==> src/rtl/cpu_pkg.sv <==
// Shared definitions for the 8-bit multi-cycle CPU:
// opcodes, instruction fields and sequencer states.
package cpu_pkg;

  localparam int NUM_REGS = 4;
  localparam int REG_AW   = $clog2(NUM_REGS);

  localparam logic [2:0] OP_ADD  = 3'b000;
  localparam logic [2:0] OP_AND  = 3'b001;
  localparam logic [2:0] OP_NOT  = 3'b010;
  localparam logic [2:0] OP_LDI  = 3'b011;
  localparam logic [2:0] OP_JZ   = 3'b100;
  localparam logic [2:0] OP_JMP  = 3'b101;
  localparam logic [2:0] OP_OUT  = 3'b110;
  localparam logic [2:0] OP_HALT = 3'b111;

  localparam int OP_HI = 7;
  localparam int OP_LO = 5;
  localparam int RD_HI = 4;
  localparam int RD_LO = 3;
  localparam int RS_HI = 2;
  localparam int RS_LO = 1;

  typedef enum logic [2:0] {
    S_IDLE,
    S_FETCH,
    S_FETCH_IMM,
    S_EXEC,
    S_HALT
  } state_t;

  function automatic logic needs_imm(input logic [2:0] op);
    return (op == OP_LDI) || (op == OP_JZ) || (op == OP_JMP);
  endfunction

  function automatic logic is_alu(input logic [2:0] op);
    return (op == OP_ADD) || (op == OP_AND) || (op == OP_NOT);
  endfunction

endpackage

==> src/rtl/cpu_regfile.sv <==
// 4-entry register file: two async read ports,
// one synchronous write port, async active-low clear.
module cpu_regfile
  import cpu_pkg::*;
#(
  parameter int WIDTH = 8
) (
  input  logic              clk,
  input  logic              rst_n,
  input  logic [REG_AW-1:0] ra,
  input  logic [REG_AW-1:0] rb,
  output logic [WIDTH-1:0]  rdata_a,
  output logic [WIDTH-1:0]  rdata_b,
  input  logic              we,
  input  logic [REG_AW-1:0] wa,
  input  logic [WIDTH-1:0]  wdata
);

  logic [WIDTH-1:0] regs [NUM_REGS];

  always_ff @(posedge clk or negedge rst_n) begin
    if (!rst_n) begin
      for (int i = 0; i < NUM_REGS; i++) begin
        regs[i] <= '0;
      end
    end else if (we) begin
      regs[wa] <= wdata;
    end
  end

  assign rdata_a = regs[ra];
  assign rdata_b = regs[rb];

endmodule

==> src/rtl/cpu_control.sv <==
// Multi-cycle fetch/execute sequencer driving an
// external combinational ALU over a req/valid fetch port.
module cpu_control
  import cpu_pkg::*;
#(
  parameter int WIDTH      = 8,
  parameter int ADDR_WIDTH = 8
) (
  input  logic                  clk,
  input  logic                  rst_n,
  output logic                  mem_req,
  output logic [ADDR_WIDTH-1:0] mem_addr,
  input  logic                  mem_valid,
  input  logic [7:0]            mem_rdata,
  output logic [2:0]            alu_opcode,
  output logic [WIDTH-1:0]      alu_a,
  output logic [WIDTH-1:0]      alu_b,
  input  logic [WIDTH-1:0]      alu_res,
  input  logic                  alu_zero,
  input  logic                  alu_ovf,
  output logic [WIDTH-1:0]      out_data,
  output logic                  out_valid,
  output logic                  flag_zero,
  output logic                  flag_ovf,
  output logic                  halted
);

  state_t                state;
  logic [ADDR_WIDTH-1:0] pc;
  logic [7:0]            ir;

  logic [2:0]        op;
  logic [REG_AW-1:0] rd;
  logic [REG_AW-1:0] rs;

  logic              rf_we;
  logic [WIDTH-1:0]  rf_wdata;
  logic [REG_AW-1:0] rf_ra;
  logic [WIDTH-1:0]  rdata_a;
  logic [WIDTH-1:0]  rdata_b;

  logic [ADDR_WIDTH-1:0] imm_addr;
  logic                  in_exec;

  assign op = ir[OP_HI:OP_LO];
  assign rd = ir[RD_HI:RD_LO];
  assign rs = ir[RS_HI:RS_LO];

  // Fetch port follows state directly so reset drops it at once.
  assign mem_req  = (state == S_FETCH) || (state == S_FETCH_IMM);
  assign mem_addr = pc;
  assign halted   = (state == S_HALT);

  assign in_exec  = (state == S_EXEC);
  assign imm_addr = ADDR_WIDTH'(mem_rdata);

  // NOT reads its single source through port a.
  assign rf_ra = (op == OP_NOT) ? rs : rd;

  cpu_regfile #(
    .WIDTH(WIDTH)
  ) u_regfile (
    .clk     (clk),
    .rst_n   (rst_n),
    .ra      (rf_ra),
    .rb      (rs),
    .rdata_a (rdata_a),
    .rdata_b (rdata_b),
    .we      (rf_we),
    .wa      (rd),
    .wdata   (rf_wdata)
  );

  always_comb begin
    alu_opcode = OP_HALT;
    alu_a      = '0;
    alu_b      = '0;
    if (in_exec) begin
      alu_opcode = op;
      alu_a      = rdata_a;
      alu_b      = rdata_b;
    end
  end

  always_comb begin
    rf_we    = 1'b0;
    rf_wdata = alu_res;
    unique case (1'b1)
      in_exec && is_alu(op): rf_we = 1'b1;
      (state == S_FETCH_IMM) && mem_valid && (op == OP_LDI): begin
        rf_we    = 1'b1;
        rf_wdata = WIDTH'(mem_rdata);
      end
      default: ;
    endcase
  end

  always_ff @(posedge clk or negedge rst_n) begin
    if (!rst_n) begin
      state     <= S_IDLE;
      pc        <= '0;
      ir        <= '0;
      flag_zero <= 1'b0;
      flag_ovf  <= 1'b0;
      out_data  <= '0;
      out_valid <= 1'b0;
    end else begin
      out_valid <= 1'b0;
      unique case (state)
        S_IDLE: state <= S_FETCH;
        S_FETCH: begin
          if (mem_valid) begin
            ir    <= mem_rdata;
            pc    <= pc + ADDR_WIDTH'(1);
            state <= needs_imm(mem_rdata[OP_HI:OP_LO])
                     ? S_FETCH_IMM : S_EXEC;
          end
        end
        S_FETCH_IMM: begin
          if (mem_valid) begin
            state <= S_FETCH;
            unique case (1'b1)
              op == OP_JMP:              pc <= imm_addr;
              (op == OP_JZ) && flag_zero: pc <= imm_addr;
              default:                   pc <= pc + ADDR_WIDTH'(1);
            endcase
          end
        end
        S_EXEC: begin
          if (is_alu(op)) begin
            flag_zero <= alu_zero;
            flag_ovf  <= alu_ovf;
          end
          if (op == OP_OUT) begin
            out_data  <= rdata_b;
            out_valid <= 1'b1;
          end
          state <= (op == OP_HALT) ? S_HALT : S_FETCH;
        end
        S_HALT:  state <= S_HALT;
        default: state <= S_IDLE;
      endcase
    end
  end

endmodule

==> config.mk <==
export PLATFORM = ihp-sg13g2
export DESIGN_NAME = cpu_control
export DESIGN_NICKNAME = d
export VERILOG_FILES = /design/src/rtl/cpu_pkg.sv /design/src/rtl/cpu_regfile.sv /design/src/rtl/cpu_control.sv
export SDC_FILE = /design/constraint.sdc
export NUM_CORES = 1
export LEC_CHECK = 0
export ABC_AREA = 0
export BUFFER_PORTS_ARGS = -buffer_cell sg13g2_buf_2
export CAP_MARGIN = 25
export CORE_MARGIN = 24
export CORE_UTILIZATION = 40
export CTS_BUF_LIST = sg13g2_buf_16
export CTS_CLUSTER_SIZE = 4
export DETAILED_ROUTE_END_ITERATION = 8
export HOLD_SLACK_MARGIN = 0.08
export PLACE_DENSITY = 0.62
export RECOVER_POWER = 100
export SLEW_MARGIN = 20
export SYNTH_ARGS = -nofsm -noshare
export SYNTH_HDL_FRONTEND = slang
export SYNTH_SLANG_ARGS = --single-unit
export TNS_END_PERCENT = 100
==> constraint.sdc <==
create_clock -name clk -period 1.35 [get_ports clk]
set_clock_uncertainty 0.15 [all_clocks]
set_input_delay 0.27 -clock clk [delete_from_list [all_inputs] [get_ports clk]]
set_output_delay 0.27 -clock clk [all_outputs]
set_load 0.02 [all_outputs]
==> impl_metrics.json, run 1 <==
{
  "routed_via_density": 6.26,
  "multi_input_area_sq_mm": 0.00288,
  "dr_total_vias": 2796,
  "slowest_stage": "a21o_1",
  "initial_utilization_pct": 41.1,
  "grt_pass1_vias": 2927,
  "path_clk_slew_ns": 0.02,
  "place_area_sq_mm": 0.00715,
  "ant_nets": 0,
  "outcome": "finished, violations left",
  "core_sq_mm": 0.0149,
  "drv_fanout": 1,
  "synth-seq-cells": 61,
  "p_per_area_mw_per_mm2": 1220,
  "cts.sinks": 61,
  "syn_inst": 318,
  "die_y_um": 172,
  "antenna_found_initial": 0,
  "routed_wl_um": 13200,
  "place_hpwl_um": 10200,
  "n_fill_cell": 810,
  "post_drt_wl_per_cell_um": 29.6,
  "worst-slew-pin-transition_ns": 0.245,
  "crit_arrival_ns": 1.23,
  "cts_root_buf": "buf_16",
  "synthesis.nets": 339,
  "p_leak_nw": 487,
  "ys_seq_area_share_pct": 48.8,
  "io_pins": 61,
  "critPathKind": "flip-flop to output port",
  "finalNetCount": 467,
  "setup_viol": 59,
  "cpMostUsedCell": "buf_2",
  "setup_ws_ns": -0.297,
  "crit_fanout": 6,
  "synth_flop_cell": "dfrbpq_1",
  "htreeDepth": 4,
  "area_growth_pct": 34.8,
  "ir_drop_uv": 12500,
  "whs_ns": 0.106,
  "layout_min_cycle_time_ns": 1.65,
  "grt_max_degree": 17,
  "layout_commonest_cell": "dfrbpq_1",
  "grt_pass1_wl_um": 20100,
  "dp_cells": 418,
  "die_area_sq_mm": 0.0295,
  "cp-start-kind": "flip-flop",
  "track_usage_pct": 6.25,
  "grt.overflow.total": 0,
  "drcViolationCount": 0,
  "design_area_sq_mm": 0.00826,
  "hold_violations": 0,
  "max_cap_violations": 0,
  "clock_latency_ns": 0.21,
  "cts_hold_buf": 0,
  "drv_slew": 0,
  "fin_cells": 447,
  "gp_congestion": 0.518,
  "endpoint_kind": "output port",
  "fmax_ghz": 0.607,
  "rsz0062_at_grt": "true",
  "drive_above_1_share_pct": 27.1,
  "dr.pass1.iters": 4,
  "cts_buffers": 17,
  "row_count": 32,
  "diodes": 0,
  "nWellTaps": 0,
  "violations": "max-fanout violations, negative setup slack",
  "tritoncts": "built",
  "crit_required_ns": 0.93,
  "io_buffers": 60,
  "crit_chain": "nor2b_2 -> a21o_1 -> buf_2 -> nand3_1 -> a21oi_1 -> or2_1 -> buf_2",
  "drt_iter0_drc": 152,
  "setup_tns_ns": -5.05,
  "relSlewSlack_pct": 90.2,
  "yosysWarningCount": 1,
  "cts_buffer_depth": 2,
  "ff_latch_area_sq_mm": 0.00299,
  "fin_total_pwr_mw": 10.0,
  "die_w_um": 172,
  "syn_area_per_cell_sq_um": 19.3,
  "synth.distinct_cells": 37,
  "mostFrequentLayoutCells": "dfrbpq_1 (59), buf_1 (58), mux2_1 (47)",
  "hold_class": "input pin to flip-flop",
  "syn_area_sq_mm": 0.00613,
  "period_share_pct": 122,
  "cpPeakStageDelay_ns": 0.19
}
## logic make-up (layout without fill, tap and decap cells)
family	count (synthesis)	count (layout)	share of synthesized area (%)
AND/OR/NAND/NOR	97	97	14.9
multiplexers	64	64	21.8
AO/OA/AOI/OAI	63	63	9.68
flip-flops	61	61	48.8
buffers and inverters	32	161	4.56
XOR/XNOR	1	1	0.237
## final timing paths
path                              from                 end  slack (ns)  cells past startpoint
max in group asynchronous        rst_n           out_valid        0.28                      3
setup / recovery                 ir[6]            alu_a[5]       -0.30                      7
hold reg to reg            mem_addr[3]         mem_addr[3]        0.15                      2
min in group asynchronous        rst_n  u_regfile.regs[27]        0.23                      1
setup reg to reg              state[1]         out_data[0]       -0.06                      8
hold / removal                 alu_ovf            flag_ovf        0.11                      2
## through the flow
step | util (%) | worst slack, ns
floorplan | - | 0.00838
detailed placement | 47.9 | -0.0885
global route | 55.3 | -0.385
CTS | 55.0 | -0.294
finish | 55.3 | -0.297
global placement | 47.9 | -0.0577
## cells in the mapped netlist, types with 5 or more instances
| cell type | n | area, sq um |
|---|---|---|
| a21oi_1 | 23 | 209 |
| and2_1 | 12 | 109 |
| and3_1 | 5 | 63.5 |
| buf_1 | 5 | 36.3 |
| buf_2 | 12 | 109 |
| dfrbpq_1 | 61 | 2990 |
| inv_1 | 9 | 49.0 |
| mux2_1 | 47 | 853 |
| mux2_2 | 9 | 180 |
| mux4_1 | 8 | 305 |
| nand2_1 | 13 | 94.3 |
| nand3_1 | 20 | 181 |
| nor2_1 | 11 | 79.8 |
| o21ai_1 | 33 | 299 |
| or2_1 | 9 | 81.6 |
## flip-flops by register name (all words and copies together) (netlist names)
register,count
flag_ovf,1
flag_zero,1
ir,7
mem_addr,8
out_data,8
out_valid,1
state,3
u_regfile.regs,32
## repair_timing
action                                  CTS  global route
pin swaps                                17             3
resized for setup                        28            13
setup buffers                             5             5
endpoints found under the setup margin   55            68
hold endpoints to repair                  0             0
## report_power, final
part           switching [mW]  internal, mW  total [mW]
sequential              0.409          3.63        4.04
clock                   0.661          1.82        2.48
combinational            1.62          1.91        3.53
total                    2.69          7.35        10.0
## final cells by class
type / instances / area share (%)
Clock buffer: 17 / 9.34
Timing Repair Buffer: 130 / 18.6
Inverter: 11 / 0.813
Multi-Input combinational cell: 225 / 34.8
Clock inverter: 3 / 0.198
Sequential cell: 61 / 36.2
## metal layers
| layer | wire, um | part of all wire [%] | vias up | global-route usage, % |
|---|---|---|---|---|
| Metal5 | 0 | 0 | - | 0 |
| Metal3 | 5950 | 45 | 52 | 10.1 |
| Metal2 | 7070 | 53 | 1290 | 15.4 |
| Metal1 | - | - | 1454 | - |
| Metal4 | 217 | 1.6 | 0 | 0.108 |
## worst max-delay path: cells and delay by family, from the launching register on
kind | cells | cell delay [ns]
simple gates | 3 | 0.36
flops | 1 | 0.17
compound gates | 2 | 0.27
buf+inv | 2 | 0.21
Power figures use the tool's default switching activity.
==> run 2, diff against run 1 <==
Settings changed: ABC_AREA 0 to 1, CTS_CLUSTER_SIZE 4 to 6.
==> impl_metrics.json, run 2 <==
{
  "drt_iter0_drc": 190,
  "violations": "max-fanout violations, negative setup slack",
  "initial_utilization_pct": 41.9,
  "multi_input_area_sq_mm": 0.00309,
  "drv_slew": 0,
  "syn_inst": 479,
  "fin_total_pwr_mw": 10.9,
  "die_y_um": 174,
  "track_usage_pct": 7.01,
  "fmax_ghz": 0.601,
  "diodes": 0,
  "setup_viol": 59,
  "outcome": "finished, violations left",
  "cp-endpoint": "alu_a[0]",
  "finalNetCount": 673,
  "synth_top_area_cell": "dfrbpq_1",
  "pwr-share-comb_pct": 40.6,
  "cp-start-kind": "flip-flop",
  "mostFrequentLayoutCells": "nand2_1 (127), buf_1 (89), nand3_1 (80)",
  "period_share_pct": 123,
  "layout_min_cycle_time_ns": 1.66,
  "crit_required_ns": 0.93,
  "hold_class": "input pin to flip-flop",
  "antenna_found_initial": 0,
  "die_w_um": 174,
  "nWellTaps": 0,
  "grt_max_degree": 17,
  "clock_latency_ns": 0.21,
  "synth.distinct_cells": 23,
  "cts_buffers": 17,
  "routed_via_density": 5.89,
  "ir_drop_uv": 34100,
  "p_switching_mw": 3.45,
  "drive_above_1_share_pct": 24.3,
  "ys_seq_area_share_pct": 46.7,
  "synth_flop_cell": "dfrbpq_1",
  "drcViolationCount": 0,
  "cts_root_buf": "buf_16",
  "seq_power_share_pct": 36.4,
  "critPathKind": "flip-flop to output port",
  "n_fill_cell": 841,
  "grt.overflow.total": 0,
  "hold_violations": 0,
  "worstReg2RegStart": "state[0]",
  "cts_buffer_depth": 2,
  "core_sq_mm": 0.0153,
  "rsz0062_at_grt": "true",
  "setup_ws_ns": -0.315,
  "die_area_sq_mm": 0.0304,
  "power_frac_clock_pct": 23.0,
  "sw_frac_of_total_pct": 31.8,
  "layout_commonest_cell": "nand2_1",
  "grt_pass1_vias": 3846,
  "dr_total_vias": 3847,
  "place_hpwl_um": 12000,
  "whs_ns": 0.105,
  "synthTopCellsByArea": "dfrbpq_1 (47%), nand2_1 (16%), nand3_1 (11%)",
  "p_leak_nw": 460,
  "ant_nets": 0,
  "ff_latch_area_sq_mm": 0.00300,
  "regMostFlops": "u_regfile.regs",
  "yosysWarningCount": 1,
  "cts.sinks": 61,
  "dr.pass1.iters": 5,
  "tritoncts": "built",
  "grt_pass1_wl_um": 24700,
  "worst-slew-pin-transition_ns": 0.248,
  "routed_wl_um": 15900,
  "area_growth_pct": 41.7,
  "crit_fanout": 6,
  "synth-seq-cells": 61,
  "io_buffers": 60,
  "drv_fanout": 1,
  "p_per_area_mw_per_mm2": 1200,
  "largest_reg_flops": 32,
  "io_pins": 61,
  "synthesis.nets": 500,
  "path_clk_slew_ns": 0.02,
  "htreeDepth": 4,
  "rr_endpoint": "u_regfile.regs[14]",
  "syn_area_sq_mm": 0.00640,
  "gp_congestion": 0.536,
  "synthTopCellsByCount": "nand2_1 (142), nand3_1 (80), dfrbpq_1 (61)",
  "yosysMostFrequentCell": "nand2_1",
  "endpoint_kind": "output port",
  "synth_top_area_share_pct": 46.7,
  "syn_area_per_cell_sq_um": 13.4,
  "r2r_slack_ns": -0.11,
  "p_int_mw": 7.41,
  "post_drt_wl_per_cell_um": 24.4,
  "relSlewSlack_pct": 90.1,
  "crit_arrival_ns": 1.24,
  "row_count": 32,
  "max_cap_violations": 0,
  "critPathLaunch": "ir[6]",
  "reg2reg_depth": 9
}
[run 2: worst max-delay path, cell delays in order, from the launching register on]
cell and delay [ns]:
dfrbpq_2 0.20, inv_4 0.03, nor2_2 0.12, buf_1 0.10
nand3_1 0.08, nand2_2 0.09, buf_2 0.11, nand3_1 0.10
a21oi_2 0.11, buf_8 0.09
[run 2: worst min-delay path by stage]
| stage | start | end | slack (ns) | depth (start not counted) |
|---|---|---|---|---|
| finish | alu_zero | flag_zero | 0.10 | 2 |
| global route | alu_zero | flag_zero | 0.08 | 2 |
| CTS | alu_ovf | flag_ovf | 0.09 | 2 |
| detailed placement | u_regfile.regs[19] | u_regfile.regs[19] | 0.14 | 2 |
| global placement | u_regfile.regs[26] | u_regfile.regs[26] | 0.13 | 2 |
| floorplan | u_regfile.regs[10] | u_regfile.regs[10] | 0.12 | 2 |
[run 2: kinds of logic after synthesis]
kind of cell / synth area share, %
AND/OR/NAND/NOR: 35.2
AO/OA/AOI/OAI: 10.0
buffers and inverters: 7.29
flip-flops: 46.7
multiplexers: 0.567
XOR/XNOR: 0.227
[run 2: power by group through the flow]
stage | logic [mW] | clock network [mW] | registers (mW)
6_report | 4.41 | 2.50 | 3.95
5_1_grt | 4.83 | 2.60 | 4.02
4_1_cts | 4.14 | 2.52 | 3.94
3_5_place_dp | 3.51 | 0 | 3.94
3_3_place_gp | 3.48 | 0 | 3.92
2_1_floorplan | 2.05 | 0 | 4.00
[run 2: stage by stage]
step           instances  setup TNS, ns  util (%)  instance area [sq um]  worst slack, ns
6_report             653          -6.74      59.4                   9060           -0.315
2_1_floorplan        479        -0.0153         -                   6470          -0.0116
5_1_grt              653         -14.43      59.4                   9060           -0.409
3_5_place_dp         595         -0.726      49.0                   7480           -0.120
4_1_cts              644          -3.21      57.7                   8810           -0.313
3_3_place_gp         595         -0.479      49.0                   7480          -0.0740
[run 2: repair_timing]
| action | 4_1_cts | 5_1_grt |
|---|---|---|
| pin swaps | 27 | 23 |
| resized for setup | 49 | 51 |
| endpoints found under the setup margin | 21 | 66 |
| setup buffers | 29 | 11 |
| hold buffers | 0 | 0 |
[run 2: routing by layer]
layer   routed length (um)  global-route usage, %
Metal2                7970                   16.9
Metal3                7280                   11.6
Metal4                 655                 0.0869
Metal5                   0                      0
[run 2: cell type report]
type	count	share of cell area, %
clock buffer	17	8.51
multi-input combinational	352	34.1
inverter	45	3.00
timing repair buffer	175	21.2
clock inverter	3	0.180
sequential	61	33.1
==> run 3, diff against run 2 <==
Settings changed: CELL_PAD_IN_SITES_DETAIL_PLACEMENT set to 0, CELL_PAD_IN_SITES_GLOBAL_PLACEMENT set to 2, CORE_UTILIZATION 40 to 32, PLACE_DENSITY 0.62 to 0.77.
==> impl_metrics.json, run 3 (same netlist as run 2, synthesis figures left out) <==
{
  "initial_utilization_pct": 33.3,
  "drive_above_1_share_pct": 26.6,
  "grt_pass1_vias": 4077,
  "die_area_sq_mm": 0.0359,
  "design_area_sq_mm": 0.00950,
  "dp_cells": 605,
  "routed_via_density": 5.69,
  "violations": "max-fanout violations, negative setup slack",
  "crit_fanout": 6,
  "track_usage_pct": 6.51,
  "dr_total_vias": 3852,
  "post_drt_wl_per_cell_um": 25.4,
  "setup_viol": 31,
  "fmax_ghz": 0.592,
  "setup_ws_ns": -0.340,
  "hold_violations": 0,
  "io_buffers": 60,
  "drt_iter0_drc": 208,
  "drv_slew": 0,
  "worst-slew-pin-transition_ns": 0.248,
  "grt_max_degree": 17,
  "period_share_pct": 125,
  "mostFrequentLayoutCells": "nand2_1 (117), buf_1 (105), nand3_1 (80)",
  "endpoint_kind": "output port",
  "hold_class": "input pin to flip-flop",
  "crit_arrival_ns": 1.27,
  "regMostFlops": "u_regfile.regs",
  "io_pins": 61,
  "ir_drop_uv": 16100,
  "cts_root_buf": "buf_16",
  "antenna_found_initial": 0,
  "slowest_stage": "dfrbpq_1",
  "cpPeakStageDelay_ns": 0.18,
  "dr.pass1.iters": 4,
  "fin_total_pwr_mw": 11.4,
  "drv_fanout": 1,
  "clock_latency_ns": 0.21,
  "relSlewSlack_pct": 90.1,
  "n_fill_cell": 1190,
  "critPathTopFamily": "simple AND/OR/NAND/NOR gates",
  "die_w_um": 189,
  "critPathBufInv": 3,
  "gp_congestion": 0.526,
  "p_leak_nw": 670,
  "ant_nets": 0,
  "cts_buffers": 17,
  "area_growth_pct": 48.6,
  "layout_min_cycle_time_ns": 1.69,
  "tritoncts": "built",
  "max_cap_violations": 0,
  "crit_required_ns": 0.93,
  "core_sq_mm": 0.0192,
  "cpMostUsedCell": "nand2_2",
  "path_clk_slew_ns": 0.02,
  "dp_slack_ns": -0.0999,
  "drcViolationCount": 0,
  "cts_buffer_depth": 2,
  "critPathKind": "flip-flop to output port",
  "htreeDepth": 4,
  "grt.overflow.total": 0,
  "layout_commonest_cell": "nand2_1",
  "cts.sinks": 61,
  "die_y_um": 189,
  "row_count": 36,
  "p_per_area_mw_per_mm2": 1200,
  "cp-start-kind": "flip-flop",
  "place_area_sq_mm": 0.00756,
  "nWellTaps": 0,
  "largest_reg_flops": 32,
  "crit_chain": "inv_2 -> nor2_2 -> nand2_2 -> nand2_2 -> nand2_2 -> buf_1 -> nand2_1 -> nand3_1 -> a21oi_2 -> buf_8",
  "finalNetCount": 697,
  "rsz0062_at_grt": "true",
  "diodes": 0,
  "r2r_slack_ns": -0.07,
  "fin_cells": 677,
  "place_hpwl_um": 13000,
  "outcome": "finished, violations left",
  "whs_ns": 0.0992,
  "routed_wl_um": 17200,
  "grt_pass1_wl_um": 26600
}
[run 3: changes by cell type in the layout (fill, tap and decap cells not counted), sizes merged]
cell,previous run,this run
buf,192,214
dlygate4sd3,0,2
[run 3: final cells by class]
class / instances / area [sq um] / area share [%]
Sequential cell: 61 / 2990 / 31.5
Clock buffer: 17 / 771 / 8.12
Multi-Input combinational cell: 352 / 3160 / 33.3
Timing Repair Buffer: 199 / 2280 / 24.0
Inverter: 45 / 278 / 2.92
Clock inverter: 3 / 16.3 / 0.172
[run 3: layer usage]
layer / vias to the layer above / global-route usage [%] / routed length (um)
Metal5: - / 0 / 4
Metal4: 2 / 0.123 / 578
Metal3: 103 / 10.5 / 7760
Metal2: 1741 / 16.0 / 8850
Metal1: 2006 / - / -
[run 3: final timing paths]
check                                     end  cells after the start               from
max reg2reg                       out_data[0]                      9           state[0]
max                                  alu_a[5]                     10              ir[6]
min                                  flag_ovf                      2            alu_ovf
min in group asynchronous  u_regfile.regs[20]                      1              rst_n
max in group asynchronous            state[2]                      3              rst_n
min reg2reg                 u_regfile.regs[1]                      2  u_regfile.regs[1]
[run 3: where the power goes]
| group | switching, mW | total [mW] | internal, mW |
|---|---|---|---|
| sequential | 0.364 | 3.96 | 3.59 |
| combinational | 2.56 | 4.94 | 2.38 |
| clock | 0.683 | 2.50 | 1.82 |
[run 3: metrics by stage]
step	utilization, %	TNS, ns
3_5_place_dp	39.4	-0.686
5_1_grt	49.5	-13.19
4_1_cts	47.9	-3.08
2_1_floorplan	-	-0.0153
6_report	49.5	-5.05
3_3_place_gp	39.4	-0.516
[run 3: repair_timing]
| item | in CTS | in global routing |
|---|---|---|
| setup buffers | 58 | 19 |
| endpoints found under the hold margin | 2 | 0 |
| endpoints found under the setup margin | 25 | 68 |
| gates resized for setup | 60 | 74 |
| pin swaps | 37 | 33 |
| hold buffers | 2 | 0 |
